The PDK used here is IHP SG13G2 with a modified .lib file: the timing, capacitance and power values were changed, while the .lef, .gds and wire RC files are unchanged. All results below are for the modified .lib, and differ from what the original PDK gives.

$ cat config.mk
export PLATFORM = ihp-sg13g2
export DESIGN_NAME = execute_unit_64_bit
export DESIGN_NICKNAME = d
export VERILOG_FILES = /design/src/rtl/cpu_pkg.sv /design/src/rtl/mul_shift_add_64.sv /design/src/rtl/execute_unit_64_bit.sv
export SDC_FILE = /design/constraint.sdc
export NUM_CORES = 2
export LEC_CHECK = 0
export BUFFER_PORTS_ARGS = -buffer_cell sg13g2_buf_2
export CAP_MARGIN = 20
export CORE_UTILIZATION = 50
export CTS_BUF_LIST = sg13g2_buf_4 sg13g2_buf_8 sg13g2_buf_16
export DETAILED_ROUTE_END_ITERATION = 7
export LIB_FILES = /design/modified/sg13g2_stdcell_typ_1p20V_25C.lib
export PLACE_DENSITY = 0.72
export SLEW_MARGIN = 20
export SYNTH_ARGS = -nofsm -noshare
export SYNTH_HDL_FRONTEND = slang
export SYNTH_SLANG_ARGS = --single-unit
$ cat constraint.sdc
create_clock -name clk -period 5.57 [get_ports clk]
set_clock_uncertainty 0.2 [all_clocks]
set_input_delay 0.2785 -clock clk [delete_from_list [all_inputs] [get_ports clk]]
set_output_delay 0.2785 -clock clk [all_outputs]
set_load 0.005 [all_outputs]
$ cat src/rtl/cpu_pkg.sv
// Shared definitions for the execute stage: datapath width, ALU opcodes and
// the stage FSM states.
package cpu_pkg;

  localparam int DATA_WIDTH = 64;
  localparam int SHAMT_W    = 6;

  typedef enum logic [3:0] {
    OP_ADD  = 4'd0,
    OP_SUB  = 4'd1,
    OP_AND  = 4'd2,
    OP_OR   = 4'd3,
    OP_XOR  = 4'd4,
    OP_SLL  = 4'd5,
    OP_SRL  = 4'd6,
    OP_SRA  = 4'd7,
    OP_SLT  = 4'd8,
    OP_SLTU = 4'd9,
    OP_MUL  = 4'd10
  } alu_op_e;

  typedef enum logic {
    IDLE     = 1'b0,
    MUL_BUSY = 1'b1
  } state_e;

endpackage

$ cat src/rtl/mul_shift_add_64.sv
// Iterative 64x64 -> low-64 unsigned multiplier, one shift-add step per enabled
// edge; done flags the 64th step so the caller can latch product on that edge.
module mul_shift_add_64
  import cpu_pkg::*;
(
  input  logic                  clk,
  input  logic                  rst,
  input  logic                  start,
  input  logic                  step_en,
  input  logic [DATA_WIDTH-1:0] a,
  input  logic [DATA_WIDTH-1:0] b,
  output logic                  done,
  output logic [DATA_WIDTH-1:0] product
);

  logic [DATA_WIDTH-1:0] a_q;
  logic [DATA_WIDTH-1:0] b_q;
  logic [DATA_WIDTH-1:0] acc_q;
  logic [SHAMT_W-1:0]    count_q;

  // product is the accumulator after the current step, so it is final
  // exactly when done is high.
  assign product = acc_q + (b_q[0] ? a_q : '0);
  assign done    = step_en && (count_q == SHAMT_W'(DATA_WIDTH - 1));

  // NOTE: sequential state uses non-blocking assignments so every register
  // samples pre-edge values regardless of statement order.
  always_ff @(posedge clk or posedge rst) begin
    if (rst) begin
      a_q     <= '0;
      b_q     <= '0;
      acc_q   <= '0;
      count_q <= '0;
    end else if (start) begin
      a_q     <= a;
      b_q     <= b;
      acc_q   <= '0;
      count_q <= '0;
    end else if (step_en) begin
      acc_q   <= product;
      a_q     <= a_q << 1;
      b_q     <= b_q >> 1;
      count_q <= count_q + SHAMT_W'(1);
    end
  end

endmodule

$ cat src/rtl/execute_unit_64_bit.sv
// Execute stage: single-cycle ALU plus iterative multiply behind a
// valid/ready handshake, with registered result and register-file write port.
module execute_unit_64_bit #(
  parameter int DATA_WIDTH = 64
) (
  input  logic                  clk,
  input  logic                  rst,
  input  logic                  E,
  input  logic                  in_valid,
  output logic                  in_ready,
  input  logic [3:0]            alu_op,
  input  logic [DATA_WIDTH-1:0] operand_a,
  input  logic [DATA_WIDTH-1:0] operand_b,
  input  logic [4:0]            rd,
  input  logic                  reg_write_in,
  output logic                  out_valid,
  input  logic                  out_ready,
  output logic [DATA_WIDTH-1:0] result,
  output logic                  zero,
  output logic [4:0]            write_register,
  output logic [DATA_WIDTH-1:0] write_data,
  output logic                  register_write
);

  import cpu_pkg::*;

  state_e                state_q;
  logic                  reg_write_q;
  logic [DATA_WIDTH-1:0] alu_result;
  logic [SHAMT_W-1:0]    shamt;
  logic                  accept;
  logic                  mul_start;
  logic                  mul_step;
  logic                  mul_done;
  logic [DATA_WIDTH-1:0] mul_product;

  assign shamt     = operand_b[SHAMT_W-1:0];
  assign in_ready  = E && (state_q == IDLE) && (!out_valid || out_ready);
  assign accept    = in_valid && in_ready;
  assign mul_start = accept && (alu_op == OP_MUL);
  assign mul_step  = E && (state_q == MUL_BUSY);

  // NOTE: every always_comb output gets a default first so no path can
  // infer a latch; unused opcodes (including MUL here) fall through to 0.
  always_comb begin
    alu_result = '0;
    case (alu_op)
      OP_ADD:  alu_result = operand_a + operand_b;
      OP_SUB:  alu_result = operand_a - operand_b;
      OP_AND:  alu_result = operand_a & operand_b;
      OP_OR:   alu_result = operand_a | operand_b;
      OP_XOR:  alu_result = operand_a ^ operand_b;
      OP_SLL:  alu_result = operand_a << shamt;
      OP_SRL:  alu_result = operand_a >> shamt;
      OP_SRA:  alu_result = $unsigned($signed(operand_a) >>> shamt);
      OP_SLT:  alu_result[0] = $signed(operand_a) < $signed(operand_b);
      OP_SLTU: alu_result[0] = operand_a < operand_b;
      default: alu_result = '0;
    endcase
  end

  mul_shift_add_64 u_mul (
    .clk     (clk),
    .rst     (rst),
    .start   (mul_start),
    .step_en (mul_step),
    .a       (operand_a),
    .b       (operand_b),
    .done    (mul_done),
    .product (mul_product)
  );

  // Accepting is only possible when the held result is absent or being
  // consumed, so overwriting write_register at accept never loses a write.
  always_ff @(posedge clk or posedge rst) begin
    if (rst) begin
      state_q        <= IDLE;
      out_valid      <= 1'b0;
      result         <= '0;
      write_register <= '0;
      reg_write_q    <= 1'b0;
    end else if (E) begin
      case (state_q)
        IDLE: begin
          if (accept) begin
            write_register <= rd;
            reg_write_q    <= reg_write_in;
            if (alu_op == OP_MUL) begin
              state_q   <= MUL_BUSY;
              out_valid <= 1'b0;
            end else begin
              result    <= alu_result;
              out_valid <= 1'b1;
            end
          end else if (out_valid && out_ready) begin
            out_valid <= 1'b0;
          end
        end
        MUL_BUSY: begin
          if (mul_done) begin
            result    <= mul_product;
            out_valid <= 1'b1;
            state_q   <= IDLE;
          end
        end
        default: state_q <= IDLE;
      endcase
    end
  end

  assign zero           = (result == '0);
  assign write_data     = result;
  assign register_write = out_valid && out_ready && E && reg_write_q &&
                          (write_register != 5'd0);

endmodule

$ cat ihp-sg13g2_excerpts/config.mk
# From ihp-sg13g2/config.mk (excerpt)
# A value set with ?= is a default, which the design's own settings replace.
export DONT_USE_CELLS += \
sg13g2_lgcp_1 \
sg13g2_sighold \
sg13g2_slgcp_1 \
sg13g2_dfrbp_2
export IO_PLACER_V ?= Metal2
export IO_PLACER_H ?= Metal3
export MIN_ROUTING_LAYER    ?= Metal2
export MAX_ROUTING_LAYER    ?= Metal5
$ cat ihp-sg13g2_excerpts/tech.lef
# From ihp-sg13g2/lef/sg13g2_tech.lef (excerpt)
LAYER Metal2
  TYPE ROUTING ;
  DIRECTION VERTICAL ;
  PITCH 0.48 ;
  WIDTH 0.20 ;
END Metal2
LAYER Metal3
  TYPE ROUTING ;
  DIRECTION HORIZONTAL ;
  PITCH 0.42 ;
  WIDTH 0.20 ;
END Metal3
LAYER Metal4
  TYPE ROUTING ;
  DIRECTION VERTICAL ;
  PITCH 0.48 ;
  WIDTH 0.20 ;
END Metal4
LAYER Metal5
  TYPE ROUTING ;
  DIRECTION HORIZONTAL ;
  PITCH 0.42 ;
  WIDTH 0.20 ;
END Metal5
# From ihp-sg13g2/lef/sg13g2_stdcell.lef (excerpt)
SITE CoreSite
  CLASS CORE ;
  SIZE 0.48 BY 3.78 ;
END CoreSite
$ cat ihp-sg13g2_excerpts/setRC.tcl
# From ihp-sg13g2/setRC.tcl (excerpt)
# Resistance in kohm and capacitance in pF, per um of wire. Final timing uses extracted values instead.
set_layer_rc -layer Metal2 -resistance 2.53519E-03 -capacitance 1.69121E-04
set_layer_rc -layer Metal3 -resistance 1.54329E-03 -capacitance 1.82832E-04
set_layer_rc -layer Metal4 -resistance 6.31424E-04 -capacitance 1.66454E-04
set_layer_rc -layer Metal5 -resistance 6.84051E-04 -capacitance 8.57431E-05
set_wire_rc -signal -resistance 2.07259E-03 -capacitance 1.73072E-04
set_wire_rc -clock -resistance 2.48603E-03 -capacitance 1.44812E-04
$ cat ihp-sg13g2_excerpts/modified/cells.lib
/* modified .lib: these are not the original PDK's values */
/* Excerpt of the modified library that the flow read. It holds, for a selection of cell families,
   the type with the most instances after synthesis. Some cells of the worst setup path after layout
   are included. Delay tables are given for some arcs of that path, cut to the rows and columns near
   its slews and loads. Where several tables fit an arc's edges, the slowest sets its delay; tables
   that set no delay on this path are left out. Further tables are examples, with their first few
   index points only. Other cells, attributes and tables are omitted. */
/* /design/modified/sg13g2_stdcell_typ_1p20V_25C.lib (modified) */
library (sg13g2_stdcell_typ_1p20V_25C) {
  delay_model : table_lookup;
  capacitive_load_unit (1,pf);
  leakage_power_unit : "1pW";
  time_unit : "1ns";
  voltage_unit : "1V";
  nom_voltage : 1.2;
  power_lut_template (POWER_7x7ds1) {
    variable_1 : input_transition_time;
    variable_2 : total_output_net_capacitance;
  }
  lu_table_template (TIMING_DELAY_7x7ds1) {
    variable_1 : input_net_transition;
    variable_2 : total_output_net_capacitance;
  }
  power_lut_template (passive_POWER_7x1ds1) {
    variable_1 : input_transition_time;
  }
  cell (sg13g2_a21oi_1) {
    area : 9.072;
    cell_leakage_power : 115.622;
    pin (Y) {
      direction : "output";
      function : "!((A1*A2)+B1)";
    }
    pin (A1) {
      direction : "input";
      capacitance : 0.00277281;
      rise_capacitance : 0.00274705;
      fall_capacitance : 0.00279857;
    }
    pin (A2) {
      direction : "input";
      capacitance : 0.00280553;
      rise_capacitance : 0.00284815;
      fall_capacitance : 0.00276291;
    }
    pin (B1) {
      direction : "input";
      capacitance : 0.00264803;
      rise_capacitance : 0.0027129;
      fall_capacitance : 0.00258317;
    }
  }
  cell (sg13g2_a221oi_1) {
    area : 14.5152;
    pin (Y) {
      direction : "output";
      function : "!((A1*A2)+(B1*B2)+C1)";
      timing () {
        related_pin : "A2";
        timing_sense : negative_unate;
        timing_type : combinational;
        when : "(A1 * !B1 * !B2 * !C1)";
        cell_fall (TIMING_DELAY_7x7ds1) {
          index_1 ("0.3294, 0.6408");
          index_2 ("0.001, 0.0234");
          values ( \
            "0.178785, 0.341515", \
            "0.240472, 0.449949" \
          );
        }
      }
    }
    pin (A1) {
      direction : "input";
      capacitance : 0.00272923;
      rise_capacitance : 0.00270595;
      fall_capacitance : 0.0027525;
    }
    pin (A2) {
      direction : "input";
      capacitance : 0.00276227;
      rise_capacitance : 0.0028067;
      fall_capacitance : 0.00271785;
    }
    pin (B1) {
      direction : "input";
      capacitance : 0.00269057;
      rise_capacitance : 0.00268291;
      fall_capacitance : 0.00269822;
    }
    pin (B2) {
      direction : "input";
      capacitance : 0.00277894;
      rise_capacitance : 0.00283843;
      fall_capacitance : 0.00271946;
    }
    pin (C1) {
      direction : "input";
      capacitance : 0.00262743;
      rise_capacitance : 0.0026987;
      fall_capacitance : 0.00255616;
    }
  }
  cell (sg13g2_and2_1) {
    area : 9.072;
    cell_leakage_power : 155.499;
    pin (X) {
      direction : "output";
      function : "(A*B)";
      timing () {
        related_pin : "A";
        timing_sense : positive_unate;
        timing_type : combinational;
        cell_rise (TIMING_DELAY_7x7ds1) {
          index_1 ("0.0186, 0.0966, 0.174");
          index_2 ("0.001, 0.0234");
          values ( \
            "0.0716013, 0.145889", \
            "0.106366, 0.181705", \
            "0.12918, 0.205411" \
          );
        }
      }
    }
    pin (A) {
      direction : "input";
      capacitance : 0.00322905;
      rise_capacitance : 0.00323135;
      fall_capacitance : 0.00322674;
    }
    pin (B) {
      direction : "input";
      capacitance : 0.00322087;
      rise_capacitance : 0.00328866;
      fall_capacitance : 0.00315308;
    }
  }
  cell (sg13g2_buf_1) {
    area : 7.2576;
    cell_leakage_power : 89.3568;
    pin (X) {
      direction : "output";
      function : "A";
    }
    pin (A) {
      direction : "input";
      capacitance : 0.00298767;
      rise_capacitance : 0.0030264;
      fall_capacitance : 0.00294895;
    }
  }
  cell (sg13g2_dfrbpq_1) {
    area : 48.9888;
    cell_leakage_power : 372.677;
    pin (Q) {
      direction : "output";
      function : "IQ";
      timing () {
        related_pin : "CLK";
        timing_sense : non_unate;
        timing_type : rising_edge;
        cell_rise (TIMING_DELAY_7x7ds1) {
          index_1 ("0.0186, 0.0966, 0.174");
          index_2 ("0.001, 0.0234");
          values ( \
            "0.225089, 0.319041", \
            "0.279192, 0.373971", \
            "0.316155, 0.41076" \
          );
        }
      }
    }
    pin (CLK) {
      direction : "input";
      capacitance : 0.00243732;
      rise_capacitance : 0.00261303;
      fall_capacitance : 0.00223232;
      internal_power () {
        rise_power (passive_POWER_7x1ds1) {
          index_1 ("0.0186, 0.0966");
          values ( \
            "0.0104945, 0.0101275" \
          );
        }
      }
    }
    pin (D) {
      direction : "input";
      capacitance : 0.00124927;
      rise_capacitance : 0.00124039;
      fall_capacitance : 0.00125815;
    }
    pin (RESET_B) {
      direction : "input";
      capacitance : 0.00447626;
      rise_capacitance : 0.004485;
      fall_capacitance : 0.00446897;
    }
    ff (IQ,IQN) {
      clear : "RESET_B'";
      clocked_on : "CLK";
      next_state : "D";
    }
  }
  cell (sg13g2_dlygate4sd3_1) {
    area : 16.3296;
    pin (X) {
      direction : "output";
      function : "A";
      timing () {
        related_pin : "A";
        timing_sense : positive_unate;
        timing_type : combinational;
        cell_rise (TIMING_DELAY_7x7ds1) {
          index_1 ("0.0186, 0.0966");
          index_2 ("0.001, 0.0234, 0.039");
          values ( \
            "0.300194, 0.367971, 0.406984", \
            "0.335532, 0.403342, 0.442285" \
          );
        }
      }
    }
    pin (A) {
      direction : "input";
      capacitance : 0.00198231;
      rise_capacitance : 0.00195777;
      fall_capacitance : 0.00200686;
    }
  }
  cell (sg13g2_inv_1) {
    area : 5.4432;
    cell_leakage_power : 54.8128;
    pin (Y) {
      direction : "output";
      function : "!(A)";
      timing () {
        related_pin : "A";
        timing_sense : negative_unate;
        timing_type : combinational;
        cell_rise (TIMING_DELAY_7x7ds1) {
          index_1 ("0.0186, 0.0966, 0.174");
          index_2 ("0.001, 0.0234, 0.039");
          values ( \
            "0.0178913, 0.0738603, 0.111479", \
            "0.0346551, 0.11082, 0.149938", \
            "0.0430296, 0.140096, 0.183776" \
          );
        }
      }
    }
    pin (A) {
      direction : "input";
      capacitance : 0.00346961;
      rise_capacitance : 0.00353223;
      fall_capacitance : 0.00340701;
    }
  }
  cell (sg13g2_mux2_1) {
    area : 18.144;
    cell_leakage_power : 214.315;
    pin (X) {
      direction : "output";
      function : "(!S*A0)+(S*A1)";
      timing () {
        related_pin : "A0";
        timing_sense : positive_unate;
        timing_type : combinational;
        cell_rise (TIMING_DELAY_7x7ds1) {
          index_1 ("0.0186, 0.0966, 0.174");
          index_2 ("0.001, 0.0234");
          values ( \
            "0.0614324, 0.116346", \
            "0.0890472, 0.144219", \
            "0.107839, 0.163705" \
          );
        }
      }
      internal_power () {
        related_pin : "S";
        rise_power (POWER_7x7ds1) {
          index_1 ("0.0186, 0.0966");
          index_2 ("0.001, 0.0234, 0.039");
          values ( \
            "0.00689835, 0.0071876, 0.0072085", \
            "0.00682893, 0.00710351, 0.0071479" \
          );
        }
      }
    }
    pin (A0) {
      direction : "input";
      capacitance : 0.00272494;
      rise_capacitance : 0.00276655;
      fall_capacitance : 0.00268332;
    }
    pin (A1) {
      direction : "input";
      capacitance : 0.00282692;
      rise_capacitance : 0.00286836;
      fall_capacitance : 0.00278547;
    }
    pin (S) {
      direction : "input";
      capacitance : 0.0049493;
      rise_capacitance : 0.00499466;
      fall_capacitance : 0.00490395;
    }
  }
  cell (sg13g2_nand2_1) {
    area : 7.2576;
    cell_leakage_power : 59.3093;
    pin (Y) {
      direction : "output";
      function : "!(A*B)";
      timing () {
        related_pin : "B";
        timing_sense : negative_unate;
        timing_type : combinational;
        cell_fall (TIMING_DELAY_7x7ds1) {
          index_1 ("0.0966, 0.174");
          index_2 ("0.001, 0.0234, 0.039");
          values ( \
            "0.0704394, 0.194771, 0.270843", \
            "0.087286, 0.231704, 0.311522" \
          );
        }
      }
    }
    pin (A) {
      direction : "input";
      capacitance : 0.00323224;
      rise_capacitance : 0.00327896;
      fall_capacitance : 0.00318553;
    }
    pin (B) {
      direction : "input";
      capacitance : 0.00333549;
      rise_capacitance : 0.00346755;
      fall_capacitance : 0.00320342;
    }
  }
  cell (sg13g2_nor2_1) {
    area : 7.2576;
    cell_leakage_power : 76.2896;
    pin (Y) {
      direction : "output";
      function : "!(A+B)";
    }
    pin (A) {
      direction : "input";
      capacitance : 0.00291905;
      rise_capacitance : 0.00289169;
      fall_capacitance : 0.00294641;
    }
    pin (B) {
      direction : "input";
      capacitance : 0.0028023;
      rise_capacitance : 0.00287306;
      fall_capacitance : 0.00273153;
    }
  }
  cell (sg13g2_nor2b_1) {
    area : 9.072;
    pin (Y) {
      direction : "output";
      function : "!(A+!B_N)";
      timing () {
        related_pin : "B_N";
        timing_sense : positive_unate;
        timing_type : combinational;
        cell_rise (TIMING_DELAY_7x7ds1) {
          index_1 ("0.0186, 0.0966, 0.174, 0.3294");
          index_2 ("0.001, 0.0234, 0.039");
          values ( \
            "0.0790797, 0.223519, 0.322293", \
            "0.115972, 0.260684, 0.359762", \
            "0.139688, 0.284599, 0.38364", \
            "0.173426, 0.319212, 0.418485" \
          );
        }
      }
    }
    pin (A) {
      direction : "input";
      capacitance : 0.00280654;
      rise_capacitance : 0.00287748;
      fall_capacitance : 0.0027356;
    }
    pin (B_N) {
      direction : "input";
      capacitance : 0.00217529;
      rise_capacitance : 0.00220428;
      fall_capacitance : 0.00214631;
    }
  }
  cell (sg13g2_o21ai_1) {
    area : 9.072;
    cell_leakage_power : 106.378;
    pin (Y) {
      direction : "output";
      function : "!((A1+A2)*B1)";
      timing () {
        related_pin : "A2";
        timing_sense : negative_unate;
        timing_type : combinational;
        cell_fall (TIMING_DELAY_7x7ds1) {
          index_1 ("0.0186, 0.0966, 0.174");
          index_2 ("0.001, 0.0234");
          values ( \
            "0.0428614, 0.145704", \
            "0.0681965, 0.183928", \
            "0.0820457, 0.215441" \
          );
        }
      }
      internal_power () {
        related_pin : "B1";
        rise_power (POWER_7x7ds1) {
          index_1 ("0.0186, 0.0966, 0.174");
          index_2 ("0.001, 0.0234");
          values ( \
            "0.00119104, 0.00155222", \
            "0.00108318, 0.00138622", \
            "0.00118746, 0.00128449" \
          );
        }
      }
    }
    pin (A1) {
      direction : "input";
      capacitance : 0.00320297;
      rise_capacitance : 0.00329097;
      fall_capacitance : 0.00311497;
    }
    pin (A2) {
      direction : "input";
      capacitance : 0.00317357;
      rise_capacitance : 0.00335116;
      fall_capacitance : 0.00299598;
    }
    pin (B1) {
      direction : "input";
      capacitance : 0.00304915;
      rise_capacitance : 0.00313464;
      fall_capacitance : 0.00296366;
    }
  }
  cell (sg13g2_or2_1) {
    area : 9.072;
    cell_leakage_power : 106.852;
    pin (X) {
      direction : "output";
      function : "(A+B)";
      timing () {
        related_pin : "B";
        timing_sense : positive_unate;
        timing_type : combinational;
        cell_rise (TIMING_DELAY_7x7ds1) {
          index_1 ("0.0186, 0.0966, 0.174");
          index_2 ("0.001, 0.0234");
          values ( \
            "0.0767203, 0.17319", \
            "0.126956, 0.22445", \
            "0.158456, 0.257188" \
          );
        }
      }
    }
    pin (A) {
      direction : "input";
      capacitance : 0.00306125;
      rise_capacitance : 0.00304953;
      fall_capacitance : 0.00307296;
    }
    pin (B) {
      direction : "input";
      capacitance : 0.00284843;
      rise_capacitance : 0.00291271;
      fall_capacitance : 0.00278413;
    }
  }
  cell (sg13g2_xnor2_1) {
    area : 14.5152;
    cell_leakage_power : 124.651;
    pin (Y) {
      direction : "output";
      function : "!(A^B)";
      timing () {
        related_pin : "B";
        timing_sense : non_unate;
        timing_type : combinational;
        cell_rise (TIMING_DELAY_7x7ds1) {
          index_1 ("0.0966, 0.174");
          index_2 ("0.001, 0.0234");
          values ( \
            "0.105615, 0.302712", \
            "0.130462, 0.350696" \
          );
        }
      }
    }
    pin (A) {
      direction : "input";
      capacitance : 0.00708346;
      rise_capacitance : 0.00712527;
      fall_capacitance : 0.00704164;
    }
    pin (B) {
      direction : "input";
      capacitance : 0.00641127;
      rise_capacitance : 0.00643811;
      fall_capacitance : 0.00638443;
    }
  }
}
The following results are with the modified .lib, not the original.
# [The excerpt's cells in the synthesized netlist]
[synth_cells_by_type] cell="nand2_1" n=701 area_um2=5087.6
[synth_cells_by_type] cell="nor2_1" n=633 area_um2=4594.1
[synth_cells_by_type] cell="o21ai_1" n=631 area_um2=5724.4
[synth_cells_by_type] cell="buf_1" n=622 area_um2=4514.2
[synth_cells_by_type] cell="a21oi_1" n=412 area_um2=3737.7
[synth_cells_by_type] cell="mux2_1" n=340 area_um2=6169.0
[synth_cells_by_type] cell="dfrbpq_1" n=270 area_um2=13227.0
[synth_cells_by_type] cell="xnor2_1" n=194 area_um2=2815.9
[synth_cells_by_type] cell="inv_1" n=194 area_um2=1056.0
[synth_cells_by_type] cell="a221oi_1" n=183 area_um2=2656.3
[synth_cells_by_type] cell="and2_1" n=142 area_um2=1288.2
[synth_cells_by_type] cell="nor2b_1" n=127 area_um2=1152.1
[synth_cells_by_type] cell="or2_1" n=59 area_um2=535.2
[synth_cells_by_type] cell="other types (29)" n=1197 area_um2=13467.4
[synth_cells_by_type] cell="total" n=5705 area_um2=66025.1

# [Slew, load and delay along the final worst setup path]
# Extracted parasitics: loads include the wires, and delays are computed at the effective capacitance, not at the whole load.
[layout_launch] kind="input-to-reg" port_arrival_ns=0.2785
[layout_path_arcs] cell="dlygate4sd3_1" arc="A -> X" edge_in_out="rise -> rise" wire_delay_in_ns=0.0000 input_slew_ns=0.0001 fanout=1 load_pF=0.0079 cell_delay_ns=0.3125
[layout_path_arcs] cell="buf_2" arc="A -> X" edge_in_out="rise -> rise" wire_delay_in_ns=0.0001 input_slew_ns=0.0450 fanout=2 load_pF=0.0071 cell_delay_ns=0.0680
[layout_path_arcs] cell="buf_1" arc="A -> X" edge_in_out="rise -> rise" wire_delay_in_ns=0.0000 input_slew_ns=0.0237 fanout=8 load_pF=0.0374 cell_delay_ns=0.1358
[layout_path_arcs] cell="nor2b_1" arc="B_N -> Y" edge_in_out="rise -> rise" wire_delay_in_ns=0.0003 input_slew_ns=0.1371 fanout=4 load_pF=0.0162 cell_delay_ns=0.2268
[layout_path_arcs] cell="or2_1" arc="B -> X" edge_in_out="rise -> rise" wire_delay_in_ns=0.0002 input_slew_ns=0.1633 fanout=3 load_pF=0.0205 cell_delay_ns=0.2398
[layout_path_arcs] cell="nand2_1" arc="B -> Y" edge_in_out="rise -> fall" wire_delay_in_ns=0.0001 input_slew_ns=0.1351 fanout=2 load_pF=0.0110 cell_delay_ns=0.1385
[layout_path_arcs] cell="nor3_2" arc="B -> Y" edge_in_out="fall -> rise" wire_delay_in_ns=0.0001 input_slew_ns=0.1008 fanout=2 load_pF=0.0123 cell_delay_ns=0.1560
[layout_path_arcs] cell="a21oi_2" arc="A2 -> Y" edge_in_out="rise -> fall" wire_delay_in_ns=0.0001 input_slew_ns=0.1421 fanout=3 load_pF=0.0212 cell_delay_ns=0.1569
[layout_path_arcs] cell="a221oi_1" arc="A1 -> Y" edge_in_out="fall -> rise" wire_delay_in_ns=0.0004 input_slew_ns=0.1140 fanout=3 load_pF=0.0216 cell_delay_ns=0.3947
[layout_path_arcs] cell="a221oi_1" arc="A2 -> Y" edge_in_out="rise -> fall" wire_delay_in_ns=0.0003 input_slew_ns=0.3931 fanout=1 load_pF=0.0041 cell_delay_ns=0.2155
[layout_path_arcs] cell="buf_1" arc="A -> X" edge_in_out="fall -> fall" wire_delay_in_ns=0.0000 input_slew_ns=0.1452 fanout=6 load_pF=0.0334 cell_delay_ns=0.1543
[layout_path_arcs] cell="a21o_2" arc="A2 -> X" edge_in_out="fall -> fall" wire_delay_in_ns=0.0010 input_slew_ns=0.0954 fanout=4 load_pF=0.0257 cell_delay_ns=0.2404
[layout_path_arcs] cell="a221oi_1" arc="B2 -> Y" edge_in_out="fall -> rise" wire_delay_in_ns=0.0010 input_slew_ns=0.0776 fanout=3 load_pF=0.0282 cell_delay_ns=0.4507
[layout_path_arcs] cell="a21o_1" arc="A1 -> X" edge_in_out="rise -> rise" wire_delay_in_ns=0.0004 input_slew_ns=0.4897 fanout=3 load_pF=0.0123 cell_delay_ns=0.2966
[layout_path_arcs] cell="o21ai_1" arc="A2 -> Y" edge_in_out="rise -> fall" wire_delay_in_ns=0.0001 input_slew_ns=0.0860 fanout=1 load_pF=0.0042 cell_delay_ns=0.0811
[layout_path_arcs] cell="a221oi_1" arc="A1 -> Y" edge_in_out="fall -> rise" wire_delay_in_ns=0.0000 input_slew_ns=0.0684 fanout=5 load_pF=0.0306 cell_delay_ns=0.4725
[layout_path_arcs] cell="a21oi_2" arc="A1 -> Y" edge_in_out="rise -> fall" wire_delay_in_ns=0.0004 input_slew_ns=0.5232 fanout=1 load_pF=0.0079 cell_delay_ns=0.1866
[layout_path_arcs] cell="xnor2_1" arc="B -> Y" edge_in_out="fall -> rise" wire_delay_in_ns=0.0001 input_slew_ns=0.1364 fanout=1 load_pF=0.0042 cell_delay_ns=0.1483
[layout_path_arcs] cell="nand2_1" arc="B -> Y" edge_in_out="rise -> fall" wire_delay_in_ns=0.0000 input_slew_ns=0.1346 fanout=1 load_pF=0.0126 cell_delay_ns=0.1480
[layout_path_arcs] cell="a221oi_1" arc="A1 -> Y" edge_in_out="fall -> rise" wire_delay_in_ns=0.0002 input_slew_ns=0.1179 fanout=1 load_pF=0.0022 cell_delay_ns=0.1834
[layout_capture] t_arrival_ns=4.6898 required_time_ns=5.4130 path_slack_ns=0.7232

The following results are with the modified .lib, not the original.
==> impl_metrics.yaml <==
place:
  dpl.hpwl_um: 182000
  dpl.cell_count: 5876
  io_buffers: 279
  gp_congestion: 0.773
floorplanning:
  die_x_um: 398
  core-area_um2: 130000
  start_util: 0.507
  die_height_um: 398
  row_count: 95
  tap_cells: 0
  fp.dieArea_um2: 159000
  ioPinCount: 280
cells_and_area:
  finalNetCount: 6071
  finish.cell_count_without_fillers: 5934
  area_growth_syn_to_layout_pct: 5.15
  filler_cell_count: 7979
  post_route_cells_drive_above_1_share: 0.0615
grt:
  initial_antenna_violation_count: 5
  global_route_wire_length_before_repair_um: 308000
  grt-ovfl-total: 0
  grt_pass1_vias: 40300
  grt_max_degree: 9
  overall_fraction_of_global_route_tracks_in_use: 0.169
timing:
  finalHoldViolCount: 0
  max_clock_freq_ghz: 0.206
  final_period_minus_worst_setup_slack_ps: 4850
  drv_fanout: 0
  max-slew-margin-rel: 0.534
  final_max_slew_viol_count: 0
  final-setup-viol-count: 0
  fin_setup_tns_ps: 0
  worst_slew_pin_slew_ps: 1170
  fin_worst_hold_slack_ps: 75.5
  fin_crit_sh: 0.870
  rsz0062_at_grt: "false"
worst_setup_path:
  cp_num_buf_inv: 4
  crit_path_start_kind: "input port"
  worst_r2r_path_cells: 16
  regToRegEndpoint: "result[62]"
  endpoint_arrival_time_on_the_critical_path_ps: 4690
  rrSetupSlack_ps: 960
  cp_slowest_cell: "a221oi_1"
  critical_path.endpoint_type: "flip-flop"
  critical_path.max_stage_delay_ps: 470
  cp_cell_sequence: "dlygate4sd3_1 > buf_2 > buf_1 > nor2b_1 > or2_1 > nand2_1 > nor3_2 > a21oi_2 > a221oi_1 > a221oi_1 > buf_1 > a21o_2 > a221oi_1 > a21o_1 > o21ai_1 > a221oi_1 > a21oi_2 > xnor2_1 > nand2_1 > a221oi_1"
  cp_max_fo: 8
  critical_path.top_delay_family: "compound AO/OA/AOI/OAI gates"
  path_common_cell: "a221oi_1"
  worst-setup-path-type: "in2reg"
  critical_path_data_required_time_ps: 5410
  startpoint_of_the_worst_slack_reg_to_reg_timing_path: "u_mul.a_q[1]"
yosys:
  synth_sequential_area_ratio: 0.200
  number_of_distinct_library_cells_after_synthesis: 42
  mappedNetlistNets: 5848
  syn_inst: 5705
  synthFlopType: "dfrbpq_1"
  synth.yosys.warnings: 1
  synth_seq_cells: 270
  postSynthAreaPerCell_um2: 11.6
  mappedNetlistArea_um2: 66000
routing:
  ant_nets: 0
  detail_route.wl_per_cell_um: 36.3
  drc: 0
  finalWirelength_um: 215000
  post_drt_via_cell_ratio: 7.41
  vias: 44000
  drt_first_pass_iters: 5
  drt_iter0_drc: 5228
clocking:
  cts_hold_repair_buffers: 7
  cts_setup_buffers: 0
  clk_sinks: 270
  clk_transition_reported_paths_ps: 20
  clkLatencyLatePin_ps: 270
  post_cts.resized_instances: 0
  cts_root_buf: "buf_16"
  number_of_cts_inserted_buffers: 43
  cts_max_level: 3
  tritoncts_clock_tree: "done"
  cts_buffer_depth: 3
pwr:
  vdd_drop_max_v: 0.00520
  power_report.internal_total_uw: 4180
  sw_power_uw: 1930
  switching_share: 0.316
  cellLeakagePower_uw: 4.36
  p_clk_frac: 0.300
  power_per_unit_of_standard_cell_area_nw_per_um2: 88.2
  p_comb_frac: 0.262
  relative_contribution_of_sequential_cells_to_total_power: 0.438
min_path:
  timing.hold.worst_endpoint: "u_mul.a_q[52]"
  timing.hold.worst_path_depth: 3
  min_from: "operand_a[52]"
  hold_path.class: "in2reg"
run:
  timing.max_cap.violations: 0
status:
  run_status: "completed"
==> flip-flops by register name, indices dropped and copies added (netlist names) <==
signal	cells
out_valid	1
write_register	5
state_q	1
result	64
reg_write_q	1
u_mul.a_q	64
u_mul.count_q	6
u_mul.acc_q	64
u_mul.b_q	64
==> synth_stat cells, types with 127 or more instances <==
| cell type | number | area (um^2) |
|---|---|---|
| a22oi_1 | 263 | 2850 |
| nor2_1 | 633 | 4590 |
| nand3_1 | 202 | 1830 |
| buf_1 | 622 | 4510 |
| a221oi_1 | 183 | 2660 |
| nor2b_1 | 127 | 1150 |
| inv_1 | 194 | 1060 |
| nand2_1 | 701 | 5090 |
| and2_1 | 142 | 1290 |
| a21o_1 | 132 | 1680 |
| xnor2_1 | 194 | 2820 |
| a21oi_1 | 412 | 3740 |
| mux2_1 | 340 | 6170 |
| dfrbpq_1 | 270 | 13200 |
| o21ai_1 | 631 | 5720 |
==> cells in the final DEF (no fill, tap or decap), types with 3 or more instances in the layout <==
cell | netlist | final
a22oi_1 | 263 | 263
a21oi_1 | 412 | 412
or2_1 | 59 | 59
a21oi_2 | 6 | 6
nor3_1 | 94 | 94
and2_1 | 142 | 142
dfrbpq_1 | 270 | 270
nor4_1 | 45 | 45
nand2_2 | 5 | 5
xor2_1 | 109 | 109
and3_1 | 24 | 24
nor2_2 | 5 | 5
a221oi_1 | 183 | 183
or3_1 | 14 | 14
nand3_1 | 202 | 202
or4_1 | 4 | 4
and4_1 | 8 | 8
or2_2 | 4 | 4
nand3b_1 | 18 | 18
nand2b_1 | 109 | 109
mux2_1 | 340 | 340
nand4_1 | 34 | 34
a21o_1 | 132 | 132
buf_2 | 61 | 283
buf_1 | 622 | 618
o21ai_1 | 631 | 631
inv_1 | 194 | 194
nor2_1 | 633 | 633
nor3_2 | 4 | 4
nand2_1 | 701 | 701
buf_16 | 1 | 49
inv_2 | 3 | 3
nor2b_1 | 127 | 127
dlygate4sd3_1 | 0 | 7
xnor2_1 | 194 | 194
==> power by group through the flow <==
| stage | registers [uW] | clock network, uW | logic, uW |
|---|---|---|---|
| 2_1_floorplan | 2680 | 0 | 993 |
| 3_3_place_gp | 2700 | 0 | 1510 |
| 3_5_place_dp | 2700 | 0 | 1520 |
| 4_1_cts | 2680 | 1820 | 1530 |
| 5_1_grt | 2690 | 1900 | 1700 |
| 6_report | 2680 | 1840 | 1600 |
==> worst min-delay path, stage by stage <==
cell and delay [ps]:
buf_2 60, a22oi_1 70, nand2_1 40
==> cell type report <==
| class | count | area (um^2) | share of cell area |
|---|---|---|---|
| Antenna cell | 1 | 5.44 | 0.0000784 |
| Sequential cell | 270 | 13200 | 0.190 |
| Inverter | 197 | 1080 | 0.0155 |
| Clock buffer | 50 | 2240 | 0.0322 |
| Timing Repair Buffer | 908 | 7170 | 0.103 |
| Multi-Input combinational cell | 4508 | 45700 | 0.658 |
==> per-stage QoR <==
stage / instance area (um^2) / util / setup WS [ps] / power, uW
finish: 69400 / 0.533 / 723 / 6120
detailed placement: 67100 / 0.515 / 823 / 4220
global placement: 67100 / 0.515 / 939 / 4200
floorplan: 66000 / - / 1030 / 3670
global route: 69400 / 0.533 / 546 / 6290
CTS: 69400 / 0.533 / 909 / 6040
==> layer usage <==
metal	wire length, um	vias to the layer above	GRT usage
Metal5	4620	-	0.00672
Metal1	-	20200	-
Metal3	98000	3051	0.282
Metal4	26400	330	0.0240
Metal2	86300	20400	0.372
==> logic make-up after synthesis <==
logic type                share of synthesized area
AOI/OAI and AO/OA                             0.254
xor gates and xnor gates                     0.0666
buffers and inverters                         0.107
DFF                                           0.200
muxes                                        0.0943
and+or+nand+nor                               0.278
==> how the worst max path moves through the flow <==
stage	cells past startpoint	to	slack, ps	start
final	20	result[63]	720	operand_b[8]
after global routing	20	result[63]	550	operand_b[8]
after CTS	20	result[63]	910	operand_b[8]
after detailed placement	18	result[63]	820	operand_a[16]
after global placement	18	result[63]	940	operand_a[16]
after floorplan	1	out_valid	1030	rst
Power figures use the tool's default switching activity.
